## src/rtl/mipsfpga_lcd_pkg.sv

```systemverilog
// ============================================================================
// Module : mipsfpga_lcd_pkg
// Purpose: Shared types and default constants for the LCD SPI feeder.
//          Holds the feeder FSM state encoding, the FIFO entry layout and
//          a helper that converts a cycle count into a count-down preload.
//          MIPSFPGA_LCD_DELAY_EN selects whether the DELAY state is reachable.
//          The state encoding itself is the same in both builds.
// Rev    : 1.0 - initial release
// ============================================================================
`default_nettype none

package mipsfpga_lcd_pkg;

    localparam int c_DEPTH      = 16;
    localparam int c_CS_SETUP   = 4;
    localparam int c_CS_HOLD    = 4;
    localparam int c_GAP_CYCLES = 2;
    localparam int c_DELAY_UNIT = 25000;

    // Width of the shared SETUP/GAP/HOLD down-counter.
    localparam int c_CNT_W = 16;
    // Width of the delay-command counter (255 * DELAY_UNIT must fit).
    localparam int c_DLY_W = 24;

    typedef enum logic [2:0] {
        IDLE  = 3'd0,
        SETUP = 3'd1,
        LOAD  = 3'd2,
        SEND  = 3'd3,
        WAIT  = 3'd4,
        GAP   = 3'd5,
        HOLD  = 3'd6,
        DELAY = 3'd7
    } state_t;

    // Matches wr_data: [9] delay flag, [8] dc, [7:0] byte.
    typedef struct packed {
        logic       delay;
        logic       dc;
        logic [7:0] data;
    } entry_t;

    localparam int c_ENTRY_W = $bits(entry_t);

    // A state that must last N cycles is preloaded with N-1 and left when the
    // counter reads zero; N=0 degenerates to a single cycle.
    function automatic logic [c_CNT_W-1:0] count_init(input int unsigned cycles);
        return (cycles == 0) ? '0 : c_CNT_W'(cycles - 1);
    endfunction

endpackage

`default_nettype wire

```

## src/rtl/mipsfpga_lcd_fifo.sv

```systemverilog
// ============================================================================
// Module : mipsfpga_lcd_fifo
// Purpose: Single-clock show-ahead FIFO. A push while full is dropped and
//          sets the sticky ovf flag (even if a pop happens the same cycle).
//          flush clears pointers, level and ovf and overrides push and pop.
// Ports  : clk, resetn (async, active-low), flush, push/push_data,
//          pop/pop_data (head, valid while !empty), full, empty, level, ovf
// Params : DEPTH (power of two, 2..256), WIDTH
// Rev    : 1.0 - initial release
// ============================================================================
`default_nettype none

module mipsfpga_lcd_fifo #(
    parameter int DEPTH = 16,
    parameter int WIDTH = 10
) (
    input  logic                         clk,
    input  logic                         resetn,
    input  logic                         flush,
    input  logic                         push,
    input  logic [WIDTH-1:0]             push_data,
    input  logic                         pop,
    output logic [WIDTH-1:0]             pop_data,
    output logic                         full,
    output logic                         empty,
    output logic [$clog2(DEPTH+1)-1:0]   level,
    output logic                         ovf
);

    localparam int c_AW = (DEPTH > 1) ? $clog2(DEPTH) : 1;
    localparam int c_LW = $clog2(DEPTH + 1);

    logic [WIDTH-1:0] r_mem [DEPTH];
    logic [c_AW-1:0]  r_wr_ptr;
    logic [c_AW-1:0]  r_rd_ptr;
    logic [c_LW-1:0]  r_level;
    logic             r_ovf;
    logic             w_push_ok;
    logic             w_pop_ok;

    assign full      = (r_level == c_LW'(DEPTH));
    assign empty     = (r_level == '0);
    assign level     = r_level;
    assign ovf       = r_ovf;
    assign pop_data  = r_mem[r_rd_ptr];

    assign w_push_ok = push && !full && !flush;
    assign w_pop_ok  = pop && !empty && !flush;

    always_ff @(posedge clk or negedge resetn) begin
        if (!resetn) begin
            r_wr_ptr <= '0;
            r_rd_ptr <= '0;
            r_level  <= '0;
            r_ovf    <= 1'b0;
        end else if (flush) begin
            r_wr_ptr <= '0;
            r_rd_ptr <= '0;
            r_level  <= '0;
            r_ovf    <= 1'b0;
        end else begin
            // DEPTH is a power of two, so pointer wrap is the natural overflow.
            if (w_push_ok) r_wr_ptr <= r_wr_ptr + c_AW'(1);
            if (w_pop_ok)  r_rd_ptr <= r_rd_ptr + c_AW'(1);
            if (push && full) r_ovf <= 1'b1;
            case ({w_push_ok, w_pop_ok})
                2'b10:   r_level <= r_level + c_LW'(1);
                2'b01:   r_level <= r_level - c_LW'(1);
                default: r_level <= r_level;
            endcase
        end
    end

    // Storage carries no reset; only the pointers define what is valid.
    always_ff @(posedge clk) begin
        if (w_push_ok) r_mem[r_wr_ptr] <= push_data;
    end

endmodule

`default_nettype wire

```

## src/rtl/mipsfpga_lcd_spi_feeder.sv

```systemverilog
// ============================================================================
// Module : mipsfpga_lcd_spi_feeder
// Purpose: Buffers LCD command/data bytes and feeds them one at a time to the
//          SPI byte transmitter through the spi_data/spi_send/spi_done
//          handshake. It also frames the bytes with lcd_cs_n and lcd_dc.
//          Define MIPSFPGA_LCD_DELAY_EN to enable delay commands (entry bit 9):
//          such an entry waits data*DELAY_UNIT cycles instead of transferring.
// Ports  : clk, resetn (async, active-low)
//          wr_en/wr_data, flush      - write side from the register block
//          full, empty, level, ovf   - FIFO status
//          busy                      - FSM not idle
//          spi_data, spi_send, spi_done - transmitter handshake
//          lcd_dc, lcd_cs_n          - LCD framing lines
// Params : DEPTH, CS_SETUP, CS_HOLD, GAP_CYCLES (each >= 1), DELAY_UNIT
// Rev    : 1.0 - initial release
// ============================================================================
`default_nettype none

module mipsfpga_lcd_spi_feeder
    import mipsfpga_lcd_pkg::*;
#(
    parameter int DEPTH      = c_DEPTH,
    parameter int CS_SETUP   = c_CS_SETUP,
    parameter int CS_HOLD    = c_CS_HOLD,
    parameter int GAP_CYCLES = c_GAP_CYCLES,
    parameter int DELAY_UNIT = c_DELAY_UNIT
) (
    input  logic                         clk,
    input  logic                         resetn,
    input  logic                         wr_en,
    input  logic [9:0]                   wr_data,
    input  logic                         flush,
    output logic                         full,
    output logic                         empty,
    output logic [$clog2(DEPTH+1)-1:0]   level,
    output logic                         ovf,
    output logic                         busy,
    output logic [7:0]                   spi_data,
    output logic                         spi_send,
    input  logic                         spi_done,
    output logic                         lcd_dc,
    output logic                         lcd_cs_n
);

    state_t               r_state;
    logic [c_CNT_W-1:0]   r_cnt;
    logic [7:0]           r_spi_data;
    logic                 r_spi_send;
    logic                 r_lcd_dc;
    logic                 r_cs_n;
    logic                 r_done_seen;
    logic [c_ENTRY_W-1:0] w_head_raw;
    entry_t               w_head;
    logic                 w_empty;
    logic                 w_pop;

`ifdef MIPSFPGA_LCD_DELAY_EN
    logic [c_DLY_W-1:0]   r_dly_cnt;
    logic [c_DLY_W-1:0]   w_dly_total;
    assign w_dly_total = c_DLY_W'(w_head.data) * c_DLY_W'(DELAY_UNIT);
`endif

    assign w_head   = entry_t'(w_head_raw);
    assign w_pop    = (r_state == LOAD);
    assign empty    = w_empty;
    assign busy     = (r_state != IDLE);
    assign spi_data = r_spi_data;
    assign spi_send = r_spi_send;
    assign lcd_dc   = r_lcd_dc;
    assign lcd_cs_n = r_cs_n;

    mipsfpga_lcd_fifo #(
        .DEPTH (DEPTH),
        .WIDTH (c_ENTRY_W)
    ) u_fifo (
        .clk       (clk),
        .resetn    (resetn),
        .flush     (flush),
        .push      (wr_en),
        .push_data (wr_data),
        .pop       (w_pop),
        .pop_data  (w_head_raw),
        .full      (full),
        .empty     (w_empty),
        .level     (level),
        .ovf       (ovf)
    );

    always_ff @(posedge clk or negedge resetn) begin
        if (!resetn) begin
            r_state     <= IDLE;
            r_cnt       <= '0;
            r_spi_data  <= '0;
            r_spi_send  <= 1'b0;
            r_lcd_dc    <= 1'b0;
            r_cs_n      <= 1'b1;
            r_done_seen <= 1'b0;
`ifdef MIPSFPGA_LCD_DELAY_EN
            r_dly_cnt   <= '0;
`endif
        end else begin
            case (r_state)
                IDLE: begin
                    if (!w_empty) begin
                        r_cs_n  <= 1'b0;
                        r_cnt   <= count_init(CS_SETUP);
                        r_state <= SETUP;
                    end
                end
                SETUP: begin
                    if (r_cnt == '0) r_state <= LOAD;
                    else             r_cnt   <= r_cnt - c_CNT_W'(1);
                end
                LOAD: begin
                    r_done_seen <= 1'b0;
                    // A flush landing just before LOAD leaves nothing to pop.
                    if (w_empty) begin
                        r_cnt   <= count_init(CS_HOLD);
                        r_state <= HOLD;
                    end
`ifdef MIPSFPGA_LCD_DELAY_EN
                    else if (w_head.delay) begin
                        if (w_dly_total == '0) begin
                            r_cnt   <= count_init(GAP_CYCLES);
                            r_state <= GAP;
                        end else begin
                            r_dly_cnt <= w_dly_total - c_DLY_W'(1);
                            r_state   <= DELAY;
                        end
                    end
`endif
                    else begin
                        r_spi_data <= w_head.data;
                        r_lcd_dc   <= w_head.dc;
                        r_spi_send <= 1'b1;
                        r_state    <= SEND;
                    end
                end
                SEND: begin
                    // Only a 1->0 transition of spi_done proves the
                    // transmitter accepted this byte; a low level already
                    // present on entry is ignored until it has gone high.
                    if (spi_done) begin
                        r_done_seen <= 1'b1;
                    end else if (r_done_seen) begin
                        r_spi_send <= 1'b0;
                        r_state    <= WAIT;
                    end
                end
                WAIT: begin
                    if (spi_done) begin
                        r_cnt   <= count_init(GAP_CYCLES);
                        r_state <= GAP;
                    end
                end
                GAP: begin
                    if (r_cnt != '0) begin
                        r_cnt <= r_cnt - c_CNT_W'(1);
                    end else if (!w_empty) begin
                        r_state <= LOAD;
                    end else begin
                        r_cnt   <= count_init(CS_HOLD);
                        r_state <= HOLD;
                    end
                end
                HOLD: begin
                    if (!w_empty) begin
                        r_state <= LOAD;
                    end else if (r_cnt == '0) begin
                        r_cs_n  <= 1'b1;
                        r_state <= IDLE;
                    end else begin
                        r_cnt <= r_cnt - c_CNT_W'(1);
                    end
                end
`ifdef MIPSFPGA_LCD_DELAY_EN
                DELAY: begin
                    if (r_dly_cnt == '0) begin
                        r_cnt   <= count_init(GAP_CYCLES);
                        r_state <= GAP;
                    end else begin
                        r_dly_cnt <= r_dly_cnt - c_DLY_W'(1);
                    end
                end
`endif
                default: begin
                    r_spi_send <= 1'b0;
                    r_cs_n     <= 1'b1;
                    r_state    <= IDLE;
                end
            endcase
        end
    end

endmodule

`default_nettype wire

```

## config.mk

```make
export PLATFORM = ihp-sg13g2
export DESIGN_NAME = mipsfpga_lcd_spi_feeder
export DESIGN_NICKNAME = d
export VERILOG_FILES = /design/src/rtl/mipsfpga_lcd_pkg.sv /design/src/rtl/mipsfpga_lcd_fifo.sv /design/src/rtl/mipsfpga_lcd_spi_feeder.sv
export SDC_FILE = /design/constraint.sdc
export NUM_CORES = 1
export LEC_CHECK = 0
export BUFFER_PORTS_ARGS = -buffer_cell sg13g2_buf_2
export CORE_ASPECT_RATIO = 0.7
export CORE_MARGIN = 20
export CORE_UTILIZATION = 35
export CTS_CLUSTER_SIZE = 6
export DETAILED_ROUTE_END_ITERATION = 7
export PLACE_DENSITY = 0.62
export SLEW_MARGIN = 20
export SYNTH_ARGS = -nofsm -noshare
export SYNTH_HDL_FRONTEND = slang
export SYNTH_SLANG_ARGS = --single-unit
```

## constraint.sdc

```tcl
create_clock -name clk -period 1.53 [get_ports clk]
set_clock_uncertainty 0.05 [all_clocks]
set_input_delay 0.0765 -clock clk [delete_from_list [all_inputs] [get_ports clk]]
set_output_delay 0.0765 -clock clk [all_outputs]
set_load 0.01 [all_outputs]
```

## ihp-sg13g2_excerpts/config.mk

```make
# From ihp-sg13g2/config.mk (excerpt)
# The design's config.mk overrides what is set with ?=.
export DONT_USE_CELLS += \
sg13g2_lgcp_1 \
sg13g2_sighold \
sg13g2_slgcp_1 \
sg13g2_dfrbp_2
export CORE_MARGIN ?= 17.5
export PLACE_DENSITY ?= 0.65
export MIN_ROUTING_LAYER    ?= Metal2
export MAX_ROUTING_LAYER    ?= Metal5
```

## ihp-sg13g2_excerpts/tech.lef

```lef
# From ihp-sg13g2/lef/sg13g2_tech.lef (excerpt)
LAYER Metal1
  TYPE ROUTING ;
  DIRECTION HORIZONTAL ;
  PITCH 0.42 ;
  WIDTH 0.16 ;
END Metal1
LAYER Metal2
  TYPE ROUTING ;
  DIRECTION VERTICAL ;
  PITCH 0.48 ;
  WIDTH 0.20 ;
END Metal2
LAYER Metal3
  TYPE ROUTING ;
  DIRECTION HORIZONTAL ;
  PITCH 0.42 ;
  WIDTH 0.20 ;
END Metal3
LAYER Metal4
  TYPE ROUTING ;
  DIRECTION VERTICAL ;
  PITCH 0.48 ;
  WIDTH 0.20 ;
END Metal4
LAYER Metal5
  TYPE ROUTING ;
  DIRECTION HORIZONTAL ;
  PITCH 0.42 ;
  WIDTH 0.20 ;
END Metal5
# From ihp-sg13g2/lef/sg13g2_stdcell.lef (excerpt)
SITE CoreSite
  CLASS CORE ;
  SIZE 0.48 BY 3.78 ;
END CoreSite
```

## ihp-sg13g2_excerpts/setRC.tcl

```tcl
# From ihp-sg13g2/setRC.tcl (excerpt)
# Resistance in kohm and capacitance in pF, per um of wire. Final timing uses extracted values instead.
set_layer_rc -layer Metal2 -resistance 2.53519E-03 -capacitance 1.69121E-04
set_layer_rc -layer Metal3 -resistance 1.54329E-03 -capacitance 1.82832E-04
set_layer_rc -layer Metal4 -resistance 6.31424E-04 -capacitance 1.66454E-04
set_layer_rc -layer Metal5 -resistance 6.84051E-04 -capacitance 8.57431E-05
set_wire_rc -signal -resistance 2.07259E-03 -capacitance 1.73072E-04
set_wire_rc -clock -resistance 2.48603E-03 -capacitance 1.44812E-04
```

## ihp-sg13g2_excerpts/cells.lib

```liberty
/* Parts of the Liberty data used for synthesis and timing (excerpt, values as in the source). It
   holds, for a selection of cell families, the type with the most total area after synthesis of run
   1. It also covers part of the worst setup path after layout of run 1. Delay tables are given for
   some arcs of that path, cut to the rows and columns near its slews and loads. The other tables
   are samples, cut to their first index points. Everything else is left out. */
/* ihp-sg13g2/lib/sg13g2_stdcell_typ_1p20V_25C.lib */
library (sg13g2_stdcell_typ_1p20V_25C) {
  delay_model : table_lookup;
  capacitive_load_unit (1,pf);
  leakage_power_unit : "1pW";
  time_unit : "1ns";
  voltage_unit : "1V";
  input_threshold_pct_fall : 50;
  input_threshold_pct_rise : 50;
  nom_temperature : 25;
  nom_voltage : 1.2;
  output_threshold_pct_fall : 50;
  output_threshold_pct_rise : 50;
  slew_lower_threshold_pct_fall : 20;
  slew_lower_threshold_pct_rise : 20;
  slew_upper_threshold_pct_fall : 80;
  slew_upper_threshold_pct_rise : 80;
  operating_conditions (sg13g2_stdcell_typ_1p20V_25C) {
    process : 1;
    temperature : 25;
    voltage : 1.2;
  }
  power_lut_template (POWER_7x7ds1) {
    variable_1 : input_transition_time;
    variable_2 : total_output_net_capacitance;
  }
  lu_table_template (TIMING_DELAY_7x7ds1) {
    variable_1 : input_net_transition;
    variable_2 : total_output_net_capacitance;
  }
  power_lut_template (passive_POWER_7x1ds1) {
    variable_1 : input_transition_time;
  }
  cell (sg13g2_buf_1) {
    area : 7.2576;
    pin (X) {
      direction : "output";
      function : "A";
      timing () {
        related_pin : "A";
        timing_sense : positive_unate;
        timing_type : combinational;
        cell_rise (TIMING_DELAY_7x7ds1) {
          index_1 ("0.0186, 0.0966, 0.174, 0.3294");
          index_2 ("0.001, 0.0234");
          values ( \
            "0.0497009, 0.115315", \
            "0.0829743, 0.149228", \
            "0.103788, 0.170779", \
            "0.132908, 0.202704" \
          );
        }
      }
    }
    pin (A) {
      direction : "input";
      capacitance : 0.00226339;
    }
  }
  cell (sg13g2_dfrbpq_1) {
    area : 48.9888;
    cell_leakage_power : 510.516;
    pin (Q) {
      direction : "output";
      function : "IQ";
    }
    pin (CLK) {
      direction : "input";
      capacitance : 0.00276968;
      internal_power () {
        rise_power (passive_POWER_7x1ds1) {
          index_1 ("0.0186, 0.0966, 0.174");
          values ( \
            "0.0110468, 0.0106605, 0.0106869" \
          );
        }
      }
    }
    pin (D) {
      direction : "input";
      capacitance : 0.00141962;
    }
    pin (RESET_B) {
      direction : "input";
      capacitance : 0.00508666;
    }
    ff (IQ,IQN) {
      clear : "RESET_B'";
      clocked_on : "CLK";
      next_state : "D";
    }
  }
  cell (sg13g2_mux2_1) {
    area : 18.144;
    cell_leakage_power : 246.339;
    pin (X) {
      direction : "output";
      function : "(!S*A0)+(S*A1)";
      internal_power () {
        related_pin : "S";
        rise_power (POWER_7x7ds1) {
          index_1 ("0.0186, 0.0966, 0.174");
          index_2 ("0.001, 0.0234");
          values ( \
            "0.00907677, 0.00945737", \
            "0.00898543, 0.00934673", \
            "0.00895423, 0.00924473" \
          );
        }
      }
    }
    pin (A0) {
      direction : "input";
      capacitance : 0.00278055;
    }
    pin (A1) {
      direction : "input";
      capacitance : 0.00288461;
    }
    pin (S) {
      direction : "input";
      capacitance : 0.00505031;
    }
  }
  cell (sg13g2_nand2b_2) {
    area : 14.5152;
    pin (Y) {
      direction : "output";
      function : "!(!A_N*B)";
      timing () {
        related_pin : "A_N";
        timing_sense : positive_unate;
        timing_type : combinational;
        cell_rise (TIMING_DELAY_7x7ds1) {
          index_1 ("0.0966, 0.174");
          index_2 ("0.001, 0.0468");
          values ( \
            "0.107314, 0.176272", \
            "0.133942, 0.204032" \
          );
        }
      }
    }
    pin (A_N) {
      direction : "input";
      capacitance : 0.00219968;
    }
    pin (B) {
      direction : "input";
      capacitance : 0.00561566;
    }
  }
  cell (sg13g2_nor2_1) {
    area : 7.2576;
    cell_leakage_power : 82.9235;
    pin (Y) {
      direction : "output";
      function : "!(A+B)";
    }
    pin (A) {
      direction : "input";
      capacitance : 0.00304068;
    }
    pin (B) {
      direction : "input";
      capacitance : 0.00291906;
    }
  }
  cell (sg13g2_nor4_2) {
    area : 21.7728;
    pin (Y) {
      direction : "output";
      function : "!(A+B+C+D)";
      timing () {
        related_pin : "A";
        timing_sense : negative_unate;
        timing_type : combinational;
        cell_rise (TIMING_DELAY_7x7ds1) {
          index_1 ("0.0186, 0.0966, 0.174");
          index_2 ("0.001, 0.0468");
          values ( \
            "0.111204, 0.386114", \
            "0.13666, 0.41212", \
            "0.153314, 0.431654" \
          );
        }
      }
    }
    pin (A) {
      direction : "input";
      capacitance : 0.00575888;
    }
    pin (B) {
      direction : "input";
      capacitance : 0.00571716;
    }
    pin (C) {
      direction : "input";
      capacitance : 0.00567206;
    }
    pin (D) {
      direction : "input";
      capacitance : 0.00553397;
    }
  }
  cell (sg13g2_o21ai_1) {
    area : 9.072;
    cell_leakage_power : 126.64;
    pin (Y) {
      direction : "output";
      function : "!((A1+A2)*B1)";
      timing () {
        related_pin : "A2";
        timing_sense : negative_unate;
        timing_type : combinational;
        cell_rise (TIMING_DELAY_7x7ds1) {
          index_1 ("0.0186, 0.0966");
          index_2 ("0.001, 0.0234");
          values ( \
            "0.0584838, 0.216364", \
            "0.0878974, 0.251992" \
          );
        }
      }
    }
    pin (A1) {
      direction : "input";
      capacitance : 0.00337155;
    }
    pin (A2) {
      direction : "input";
      capacitance : 0.0033406;
    }
    pin (B1) {
      direction : "input";
      capacitance : 0.00320963;
    }
  }
}
```

[The excerpt's cells in the synthesized netlist of run 1]
Instances and area
  dfrbpq_1: number 189, area 9258.9 sq um
  mux2_1: number 158, area 2866.8 sq um
  o21ai_1: number 35, area 317.5 sq um
  nor2_1: number 41, area 297.6 sq um
  buf_1: number 36, area 261.3 sq um
  nand2b_2: number 2, area 29.0 sq um
  nor4_2: number 1, area 21.8 sq um
  types not in the excerpt (28): number 231, area 3664.7 sq um
  total: number 693, area 16717.5 sq um

[Cell delays on the worst setup path of the routed design of run 1]
Loads are pin plus wire capacitance. Wire resistance can move a delay away from a plain table lookup.
Launch
  kind: reg2reg
  launch clock arrival: 0.3726 ns
Arc by arc
  dfrbpq_2: timing arc CLK to Q, edge in and out rise to fall, wire delay to the input 0.0000 ns, input slew 0.0256 ns, fanout 4, load 0.0164 pF, cell delay 0.1912 ns
  nor4_2: timing arc A to Y, edge in and out fall to rise, wire delay to the input 0.0001 ns, input slew 0.0380 ns, fanout 3, load 0.0200 pF, cell delay 0.2317 ns
  buf_2: timing arc A to X, edge in and out rise to rise, wire delay to the input 0.0004 ns, input slew 0.2196 ns, fanout 2, load 0.0093 pF, cell delay 0.1414 ns
  buf_1: timing arc A to X, edge in and out rise to rise, wire delay to the input 0.0000 ns, input slew 0.0386 ns, fanout 3, load 0.0108 pF, cell delay 0.0870 ns
  a221oi_1: timing arc B2 to Y, edge in and out rise to fall, wire delay to the input 0.0001 ns, input slew 0.0527 ns, fanout 1, load 0.0108 pF, cell delay 0.1058 ns
  o21ai_1: timing arc B1 to Y, edge in and out fall to rise, wire delay to the input 0.0002 ns, input slew 0.1126 ns, fanout 3, load 0.0137 pF, cell delay 0.1104 ns
  nand2b_2: timing arc A_N to Y, edge in and out rise to rise, wire delay to the input 0.0001 ns, input slew 0.1677 ns, fanout 7, load 0.0404 pF, cell delay 0.1916 ns
  buf_1: timing arc A to X, edge in and out rise to rise, wire delay to the input 0.0006 ns, input slew 0.1026 ns, fanout 1, load 0.0062 pF, cell delay 0.1000 ns
  a21oi_2: timing arc B1 to Y, edge in and out rise to fall, wire delay to the input 0.0000 ns, input slew 0.0370 ns, fanout 1, load 0.0044 pF, cell delay 0.0292 ns
  o21ai_1: timing arc A2 to Y, edge in and out fall to rise, wire delay to the input 0.0000 ns, input slew 0.0440 ns, fanout 1, load 0.0029 pF, cell delay 0.0815 ns
At the end point
  data arrival time: 1.6440 ns
  required time: 1.7293 ns
  path slack: 0.0853 ns

==> flow_summary.ini, run 1 <==
[critical_path]
crit_buf_inv = 3
cp.depth = 9
cpMaxStageDelayCell = nor4_2
r2r_start = u_fifo.level[3]
r2r_setup_slack_ns = 0.09
crit_type = flop to flop
crit_start = u_fifo.level[3]
worstSetupStartpointType = flop
endpoint_kind = flop
crit_family = simple AND/OR/NAND/NOR gates
cpPeakStageDelay_ns = 0.23
cp-endpoint = r_cnt[2]
ff2ff_path_depth = 9
arrival_ns = 1.64
r2r-end = r_cnt[2]
cp.required_ns = 1.73
path_cells = nor4_2 > buf_2 > buf_1 > a221oi_1 > o21ai_1 > nand2b_2 > buf_1 > a21oi_2 > o21ai_1
cp_max_fo = 7

[timing]
min_period_ns = 1.44
finalHoldViolCount = 0
maxSlewHeadroom_pct = 88.3
setup_violations = 0
drv_fanout = 1
tns_ns = 0
tightestPinTransition_ns = 0.294
drv_slew = 0
max_freq_mhz = 692
finalCritPeriodShare_pct = 94.4

[run_status]
status = finished, violations left
violations = fanout limit

[grt]
grt_pass1_vias = 6350
grt_pass1_wl_um = 45100
antenna_found_initial = 0
overflow = 0
grt_max_degree = 17
grt_usage_pct = 5.92

[synthesis]
ys_warn_count = 1
synth_area_um2 = 16700
syn_inst = 693
synthFlopType = dfrbpq_1
synth.distinct_cells = 35
syn_area_per_cell_um2 = 24.1
synth_seq_cells = 189
yosysSeqAreaShare_pct = 55.4

[cts]
cts_made_buffers = 49
root_buffer = buf_8
path_clk_slew_ns = 0.03
clk_latency_ns = 0.37
clock_path_buffers = 3
cts_tree = built
clkSinkCount = 189
h-tree-depth = 5

[placed_design]
port_buffers = 33
routabilityCongestion = 0.464
post-dp-hpwl_um = 22300
placed_cells = 916
placed_cell_area_um2 = 18400

[floorplanning]
rows = 47
core_area_um2 = 46300
initial_core_util_pct = 36.1
taps = 0
die_w_um = 301
die-area_um2 = 67100
pin_count = 35
die_height_um = 223

[power_and_ir_drop]
power_leakage_nw = 1760
p_total_mw = 15.9
vdd_drop_max_mv = 14.7
powerDensity_nw_per_um2 = 780

[detailed_routing]
totalWireLength_um = 29600
drtPass1Iterations = 4
drc = 0
num_vias = 5768
drt_iter0_markers = 194
ant_nets = 0
viasPerCell = 5.79
wl_per_cell_um = 29.7

[finish]
layout.nets = 1011
layout_common_cells = 186 x dfrbpq_1, 158 x mux2_1, 144 x tiehi
final_common_cell = dfrbpq_1
antennaDiodeCount = 0
drive_gt1_share_pct = 15.5
stdcell_count = 997
final_area_um2 = 20300
areaGrowthSynthToFinish_pct = 21.7

[hold_path]
min_path_type = input port to flop
hp-start = wr_data[7]

[job]
drv_cap = 0
==> worst min path at each step <==
| stage | endpoint | cells past startpoint | slack, ns |
|---|---|---|---|
| CTS | u_fifo.r_mem[11][7] | 3 | 0.0003 |
| detailed placement | u_fifo.r_wr_ptr[3] | 2 | 0.21 |
| finish | u_fifo.r_mem[11][7] | 3 | 0.02 |
| global placement | u_fifo.r_wr_ptr[3] | 2 | 0.20 |
| global route | u_fifo.r_mem[11][7] | 3 | 0.004 |
| floorplan | lcd_cs_n | 0 | 0.12 |
==> metal layers <==
metal,wire [um],global-route usage [%],up-vias,share of wire [%]
Metal1,-,-,3151,-
Metal4,104,0,0,0.35
Metal2,14200,12.6,2583,48
Metal5,0,0,-,0
Metal3,15400,11.2,34,52
==> flip-flops by register name (all words and copies together), names as in the netlist <==
name,flops
r_done_seen,1
spi_data,8
spi_send,1
lcd_dc,1
u_fifo.r_mem,144
r_cnt,16
lcd_cs_n,1
u_fifo.r_rd_ptr,4
r_state,3
u_fifo.ovf,1
u_fifo.level,5
u_fifo.r_wr_ptr,4
==> synthesized netlist by cell type, types with 9 or more instances <==
cell type  count  area share (%)
a22oi_1       10            0.65
buf_2         12            0.65
nor2_1        41             1.8
buf_1         36             1.6
mux2_1       158              17
a21oi_1       10            0.54
dfrbpq_1     189              55
mux4_1        44              10
nand2b_1      14            0.76
o21ai_1       35             1.9
buf_4         14             1.2
xor2_1         9            0.78
nand2_1       20            0.87
inv_1         16            0.52
==> area by class of cell <==
cell class              count  area (um2)
clock inverters             3        16.3
repair buffers            178        1760
flip-flops and latches    189        9260
multi-input cells         417        6660
clock buffers              49        1500
tie cells                 144        1050
fillers                  2648       26000
inverters                  17        98.0
==> worst reg2reg max path: stages, from the launching register on <==
cell and delay (ns):
dfrbpq_2 0.19, nor4_2 0.23, buf_2 0.14, buf_1 0.09, a221oi_1 0.11, o21ai_1 0.11
nand2b_2 0.19, buf_1 0.10, a21oi_2 0.03, o21ai_1 0.08
==> power by group <==
group	switching (mW)	internal, mW
registers	0.327	7.70
clock network	1.54	3.11
logic	1.57	1.62
total	3.44	12.4
==> what timing repair did <==
action                                  in CTS  in global routing
hold buffers                                12                  0
endpoints found under the setup margin      33                 74
hold endpoints to repair                    50                  0
pin swaps                                    0                  9
setup buffers                                2                 15
gates resized for setup                      2                 23
==> kinds of logic after synthesis <==
group                  count (synthesis)  share of synthesized area, %
AO/OA/AOI/OAI                         68                          4.15
XOR/XNOR                              11                         0.955
buffers and inverters                 86                          5.00
flip-flops                           189                          55.4
multiplexers                         202                          27.2
other                                  1                        0.0434
AND/OR/NAND/NOR                      136                          7.28
==> stage by stage <==
step / util (%) / worst slack, ns / hold WS, ns
after CTS: 43.5 / 0.00764 / 0.000256
after global placement: 39.7 / -0.0191 / 0.205
after floorplan: - / 0.150 / 0.124
final: 43.9 / 0.0853 / 0.0221
after detailed placement: 39.7 / -0.0501 / 0.206
after global routing: 43.9 / -0.0136 / 0.00436
No activity file was read; power rests on OpenSTA's default activity.
==> run 2, diff against run 1 <==
==> constraint.sdc (replaced) <==
create_clock -name clk -period 1.53 [get_ports clk]
set_clock_uncertainty 0.05 [all_clocks]
set_input_delay 0.0765 -clock clk [delete_from_list [all_inputs] [get_ports clk]]
set_output_delay 0.0765 -clock clk [all_outputs]
set_load 0.1 [all_outputs]
==> run 2 against run 1 <==
  * The run still ends with fanout limit unresolved
  * Worst setup slack improved by 0.0026 ns
  * Hold slack hardly changed
  * Clock power about the same
  * Cell count down 1.9%
  * Routed wire length increased by 0.38%
  * Die area stayed put
  * Sequential share of layout area grew 0.23 points
  * Power grew 2.8%
  * Clock-buffer cell count is the same
  * Sequential power hardly changed
  * Sequential cell count did not move
  * Non-clock buffer count down 19
  * Critical path type is now flop to output port
==> flow_summary.ini, run 2 (synthesis results as in run 1) <==
[run_status]
status = finished, violations left
violations = fanout limit

[critical_path]
ff2ff_path_depth = 8
cp_max_fo = 8
worstSetupStartpointType = flop
endpoint_kind = output port
r2r_start = u_fifo.level[2]
arrival_ns = 1.32
crit_type = flop to output port
crit_start = u_fifo.level[0]
cp.required_ns = 1.40

[detailed_routing]
ant_nets = 0
totalWireLength_um = 29800
num_vias = 5749
wl_metal4_um = 171
metal3_length_um = 15500
drc = 0
wl_metal2_um = 14100
drt_iter0_markers = 187
drtPass1Iterations = 5
wl_per_cell_um = 30.4
viasPerCell = 5.88

[timing]
tightestPinTransition_ns = 0.309
min_period_ns = 1.44
rsz0062_at_grt = yes
finalCritPeriodShare_pct = 94.3
drv_slew = 0
finalHoldViolCount = 0
setup_violations = 0
maxSlewHeadroom_pct = 87.7
drv_fanout = 1
worst_hold_slack_ns = 0.0224
max_freq_mhz = 693

[cts]
cts_tree = built
cts_made_buffers = 49
clock_path_buffers = 3
root_buffer = buf_8
h-tree-depth = 5
clkSinkCount = 189
path_clk_slew_ns = 0.03
clk_latency_ns = 0.37

[floorplanning]
taps = 0
initial_core_util_pct = 36.1
core_area_um2 = 46300
pin_count = 35
die_height_um = 223
rows = 47
die-area_um2 = 67100
die_w_um = 301

[grt]
grt_pass1_wl_um = 45800
grt_max_degree = 17
grt_pass1_vias = 6484
antenna_found_initial = 0
overflow = 0
grt_usage_pct = 6.03

[finish]
layout.nets = 992
layout_common_cells = 184 x dfrbpq_1, 158 x mux2_1, 144 x tiehi
top_register = u_fifo.r_mem
final_common_cell = dfrbpq_1
drive_gt1_share_pct = 14.9
areaGrowthSynthToFinish_pct = 21.1
largest_reg_flops = 144
antennaDiodeCount = 0

[placed_design]
post-dp-hpwl_um = 21900
routabilityCongestion = 0.464
port_buffers = 33

[power_and_ir_drop]
vdd_drop_max_mv = 11.8
p_total_mw = 16.3
powerDensity_nw_per_um2 = 805
power_leakage_nw = 1770

[job]
drv_cap = 0

[hold_path]
hp-start = wr_data[3]
min_path_type = input port to flop
min_path_cells = 3
-- run 2: changes by cell type in the layout (fill, tap and decap cells not counted), sizes merged --
cell and change:
buf -19
-- run 2: final cells by class --
type / count / area (um2)
Fill cell: 2631 / 26100
Sequential cell: 189 / 9270
Multi-Input combinational cell: 417 / 6640
Timing Repair Buffer: 159 / 1650
Clock buffer: 49 / 1500
Tie cell: 144 / 1050
Inverter: 17 / 122
Clock inverter: 3 / 16.3
-- run 2: timing repair --
action,CTS,global route
gates resized for setup,1,16
hold endpoints to repair,77,0
setup buffers,0,2
hold buffers,12,0
endpoints found under the setup margin,1,93
pin swaps,0,5
-- run 2: worst max-delay path, cell delays in order (launching register included) --
cell and delay [ns]:
dfrbpq_2 0.19, nor4_2 0.20, buf_1 0.15, nand2b_2 0.08
buf_4 0.12, inv_16 0.04, buf_4 0.16
-- run 2: report_power, final --
group,switching (mW),internal (mW),total (mW)
clock,1.54,3.11,4.65
combinational,2.08,1.56,3.64
sequential,0.314,7.70,8.01
total,3.94,12.4,16.3
-- run 2: through the flow --
step	TNS (ns)	util (%)	worst slack [ns]	cells	cell area (um2)
3_3_place_gp	0	39.8	0.0398	912	18400
3_5_place_dp	0	39.8	0.0349	912	18400
4_1_cts	0	43.5	0.00611	976	20200
5_1_grt	-0.145	43.7	-0.0480	978	20200
2_1_floorplan	-0.0274	-	-0.0208	836	17800
6_report	0	43.7	0.0879	978	20200
-- run 2: final timing paths --
path,slack [ns],to
min,0.02,u_fifo.r_mem[1][3]
max,0.09,empty
max in group asynchronous,0.70,r_cnt[4]
min in group asynchronous,0.27,r_state[2]
min reg2reg,0.23,spi_data[4]
max reg2reg,0.09,u_fifo.r_mem[3][5]
-- run 2: routing by layer --
layer   global-route usage (%)  vias to the layer above  part of all wire [%]
Metal5                       0                        -                 0.077
Metal1                       -                     3111                     -
Metal4                  0.0455                        2                  0.57
Metal3                    11.6                       39                    52
Metal2                    12.6                     2597                    47
==> run 3, diff against run 2 <==
==> constraint.sdc (replaced) <==
create_clock -name clk -period 1.53 [get_ports clk]
set_clock_uncertainty 0.05 [all_clocks]
set_input_delay 0.459 -clock clk [delete_from_list [all_inputs] [get_ports clk]]
set_output_delay 0.459 -clock clk [all_outputs]
set_load 0.1 [all_outputs]
==> run 3 against run 2 <==
  * Clock-buffer cell count increased by 1
  * Sequential power is essentially flat
  * The run ends with fanout limit, setup timing unresolved
  * Final area grew 2.0%
  * Cell count up 2.8%
  * Worst setup slack got worse by 0.18 ns
  * Utilization rose by 0.89 points
  * Largest power group unchanged
==> flow_summary.ini, run 3 (synthesis results as in run 1) <==
[run_status]
status = finished, violations left
violations = fanout limit, setup timing

[placed_design]
port_buffers = 33
routabilityCongestion = 0.458
placed_cells = 928
place_ws_ns = -0.152
post-dp-hpwl_um = 22000

[critical_path]
r2r_start = u_fifo.level[3]
path_cells = nor4_2 > buf_2 > nand2b_2 > buf_8 > inv_16 > buf_16
cpMaxStageDelayCell = dfrbpq_2
cp_max_fo = 3
cp.required_ns = 1.02
cpPeakStageDelay_ns = 0.19
worstSetupStartpointType = flop
arrival_ns = 1.11
crit_family = buffers and inverters
crit_start = u_fifo.level[3]
crit_buf_inv = 4
crit_type = flop to output port
r2r_setup_slack_ns = 0
endpoint_kind = output port

[floorplanning]
core_area_um2 = 46300
die-area_um2 = 67100
die_height_um = 223
rows = 47
initial_core_util_pct = 36.1
taps = 0
pin_count = 35
die_w_um = 301

[finish]
antennaDiodeCount = 0
largest_reg_flops = 144
areaGrowthSynthToFinish_pct = 23.6
drive_gt1_share_pct = 17.8
layout.nets = 1018
top_register = u_fifo.r_mem
stdcell_count = 1005
layout_common_cells = 183 x dfrbpq_1, 158 x mux2_1, 144 x tiehi
post-route-util_pct = 44.6
final_common_cell = dfrbpq_1

[timing]
max_freq_mhz = 617
tightestPinTransition_ns = 0.345
setup_violations = 3
maxSlewHeadroom_pct = 86.3
rsz0062_at_grt = yes
drv_fanout = 1
worst_slack_ns = -0.0899
drv_slew = 0
finalHoldViolCount = 0
min_period_ns = 1.62
finalCritPeriodShare_pct = 106

[grt]
antenna_found_initial = 0
grt_use_metal4_pct = 0
grt_max_degree = 17
grt.metal3_usage_pct = 11.4
overflow = 0
grt_usage_pct = 6.05
use_metal2_pct = 12.9
grt_pass1_wl_um = 45800
grt_pass1_vias = 6380
grt_most_used_layer = Metal2

[detailed_routing]
wl_per_cell_um = 30.0
drt_iter0_markers = 190
viasPerCell = 5.79
totalWireLength_um = 30200
num_vias = 5820
ant_nets = 0
drtPass1Iterations = 4
drc = 0

[cts]
clk_latency_ns = 0.37
h-tree-depth = 5
clkSinkCount = 189
cts_hold_repair.buffers = 0
cts_made_buffers = 49
path_clk_slew_ns = 0.03
cts_tree = built
root_buffer = buf_8
clock_path_buffers = 3

[power_and_ir_drop]
p_total_mw = 16.7
powerDensity_nw_per_um2 = 810
power_leakage_nw = 1750
vdd_drop_max_mv = 14.6

[hold_path]
hp-start = spi_data[4]
min_path_type = flop to flop

[job]
drv_cap = 0
[run 3: metal layers]
layer | vias up | part of all wire, % | wire, um
Metal1 | 3156 | - | -
Metal2 | 2622 | 48 | 14500
Metal3 | 42 | 51 | 15400
Metal4 | 0 | 0.78 | 236
Metal5 | - | 0 | 0
[run 3: final timing paths]
kind,end,cells after the start
worst max-delay path,empty,6
worst min-delay path,spi_data[4],2
worst max register to register,r_cnt[9],10
worst min register to register,spi_data[4],2
max in group asynchronous,r_cnt[13],3
min in group asynchronous,u_fifo.r_rd_ptr[1],1
[run 3: what timing repair did]
action                                  4_1_cts  5_1_grt
setup buffers                                10       14
resized for setup                            12       20
pin swaps                                     3        8
endpoints found under the setup margin        6       99
[run 3: cell type report]
class / count / area (um2)
inverters: 17 / 123
repair buffers: 185 / 2030
fillers: 2627 / 25600
clock inverters: 3 / 16.3
flip-flops and latches: 189 / 9270
tie cells: 144 / 1050
multi-input cells: 417 / 6660
clock buffers: 50 / 1510
[run 3: power by group]
| part | internal, mW | switching [mW] |
|---|---|---|
| Clock | 3.11 | 1.51 |
| Combinational | 1.86 | 2.23 |
| Sequential | 7.70 | 0.308 |
| Total | 12.7 | 4.05 |
[run 3: worst reg2reg max path, delay by kind of cell (launching register included)]
family          cells  stage delay, ns
flops               1            0.19
compound gates      3            0.34
simple gates        3            0.38
buf+inv             4            0.47
[run 3: through the flow]
stage	cell area (um2)	hold slack (ns)	TNS [ns]
2_1_floorplan	17800	0.212	-0.0356
3_3_place_gp	18800	0.227	-14.67
3_5_place_dp	18800	0.228	-13.82
4_1_cts	20500	0.209	-0.229
5_1_grt	20700	0.214	-0.912
6_report	20700	0.232	-0.156
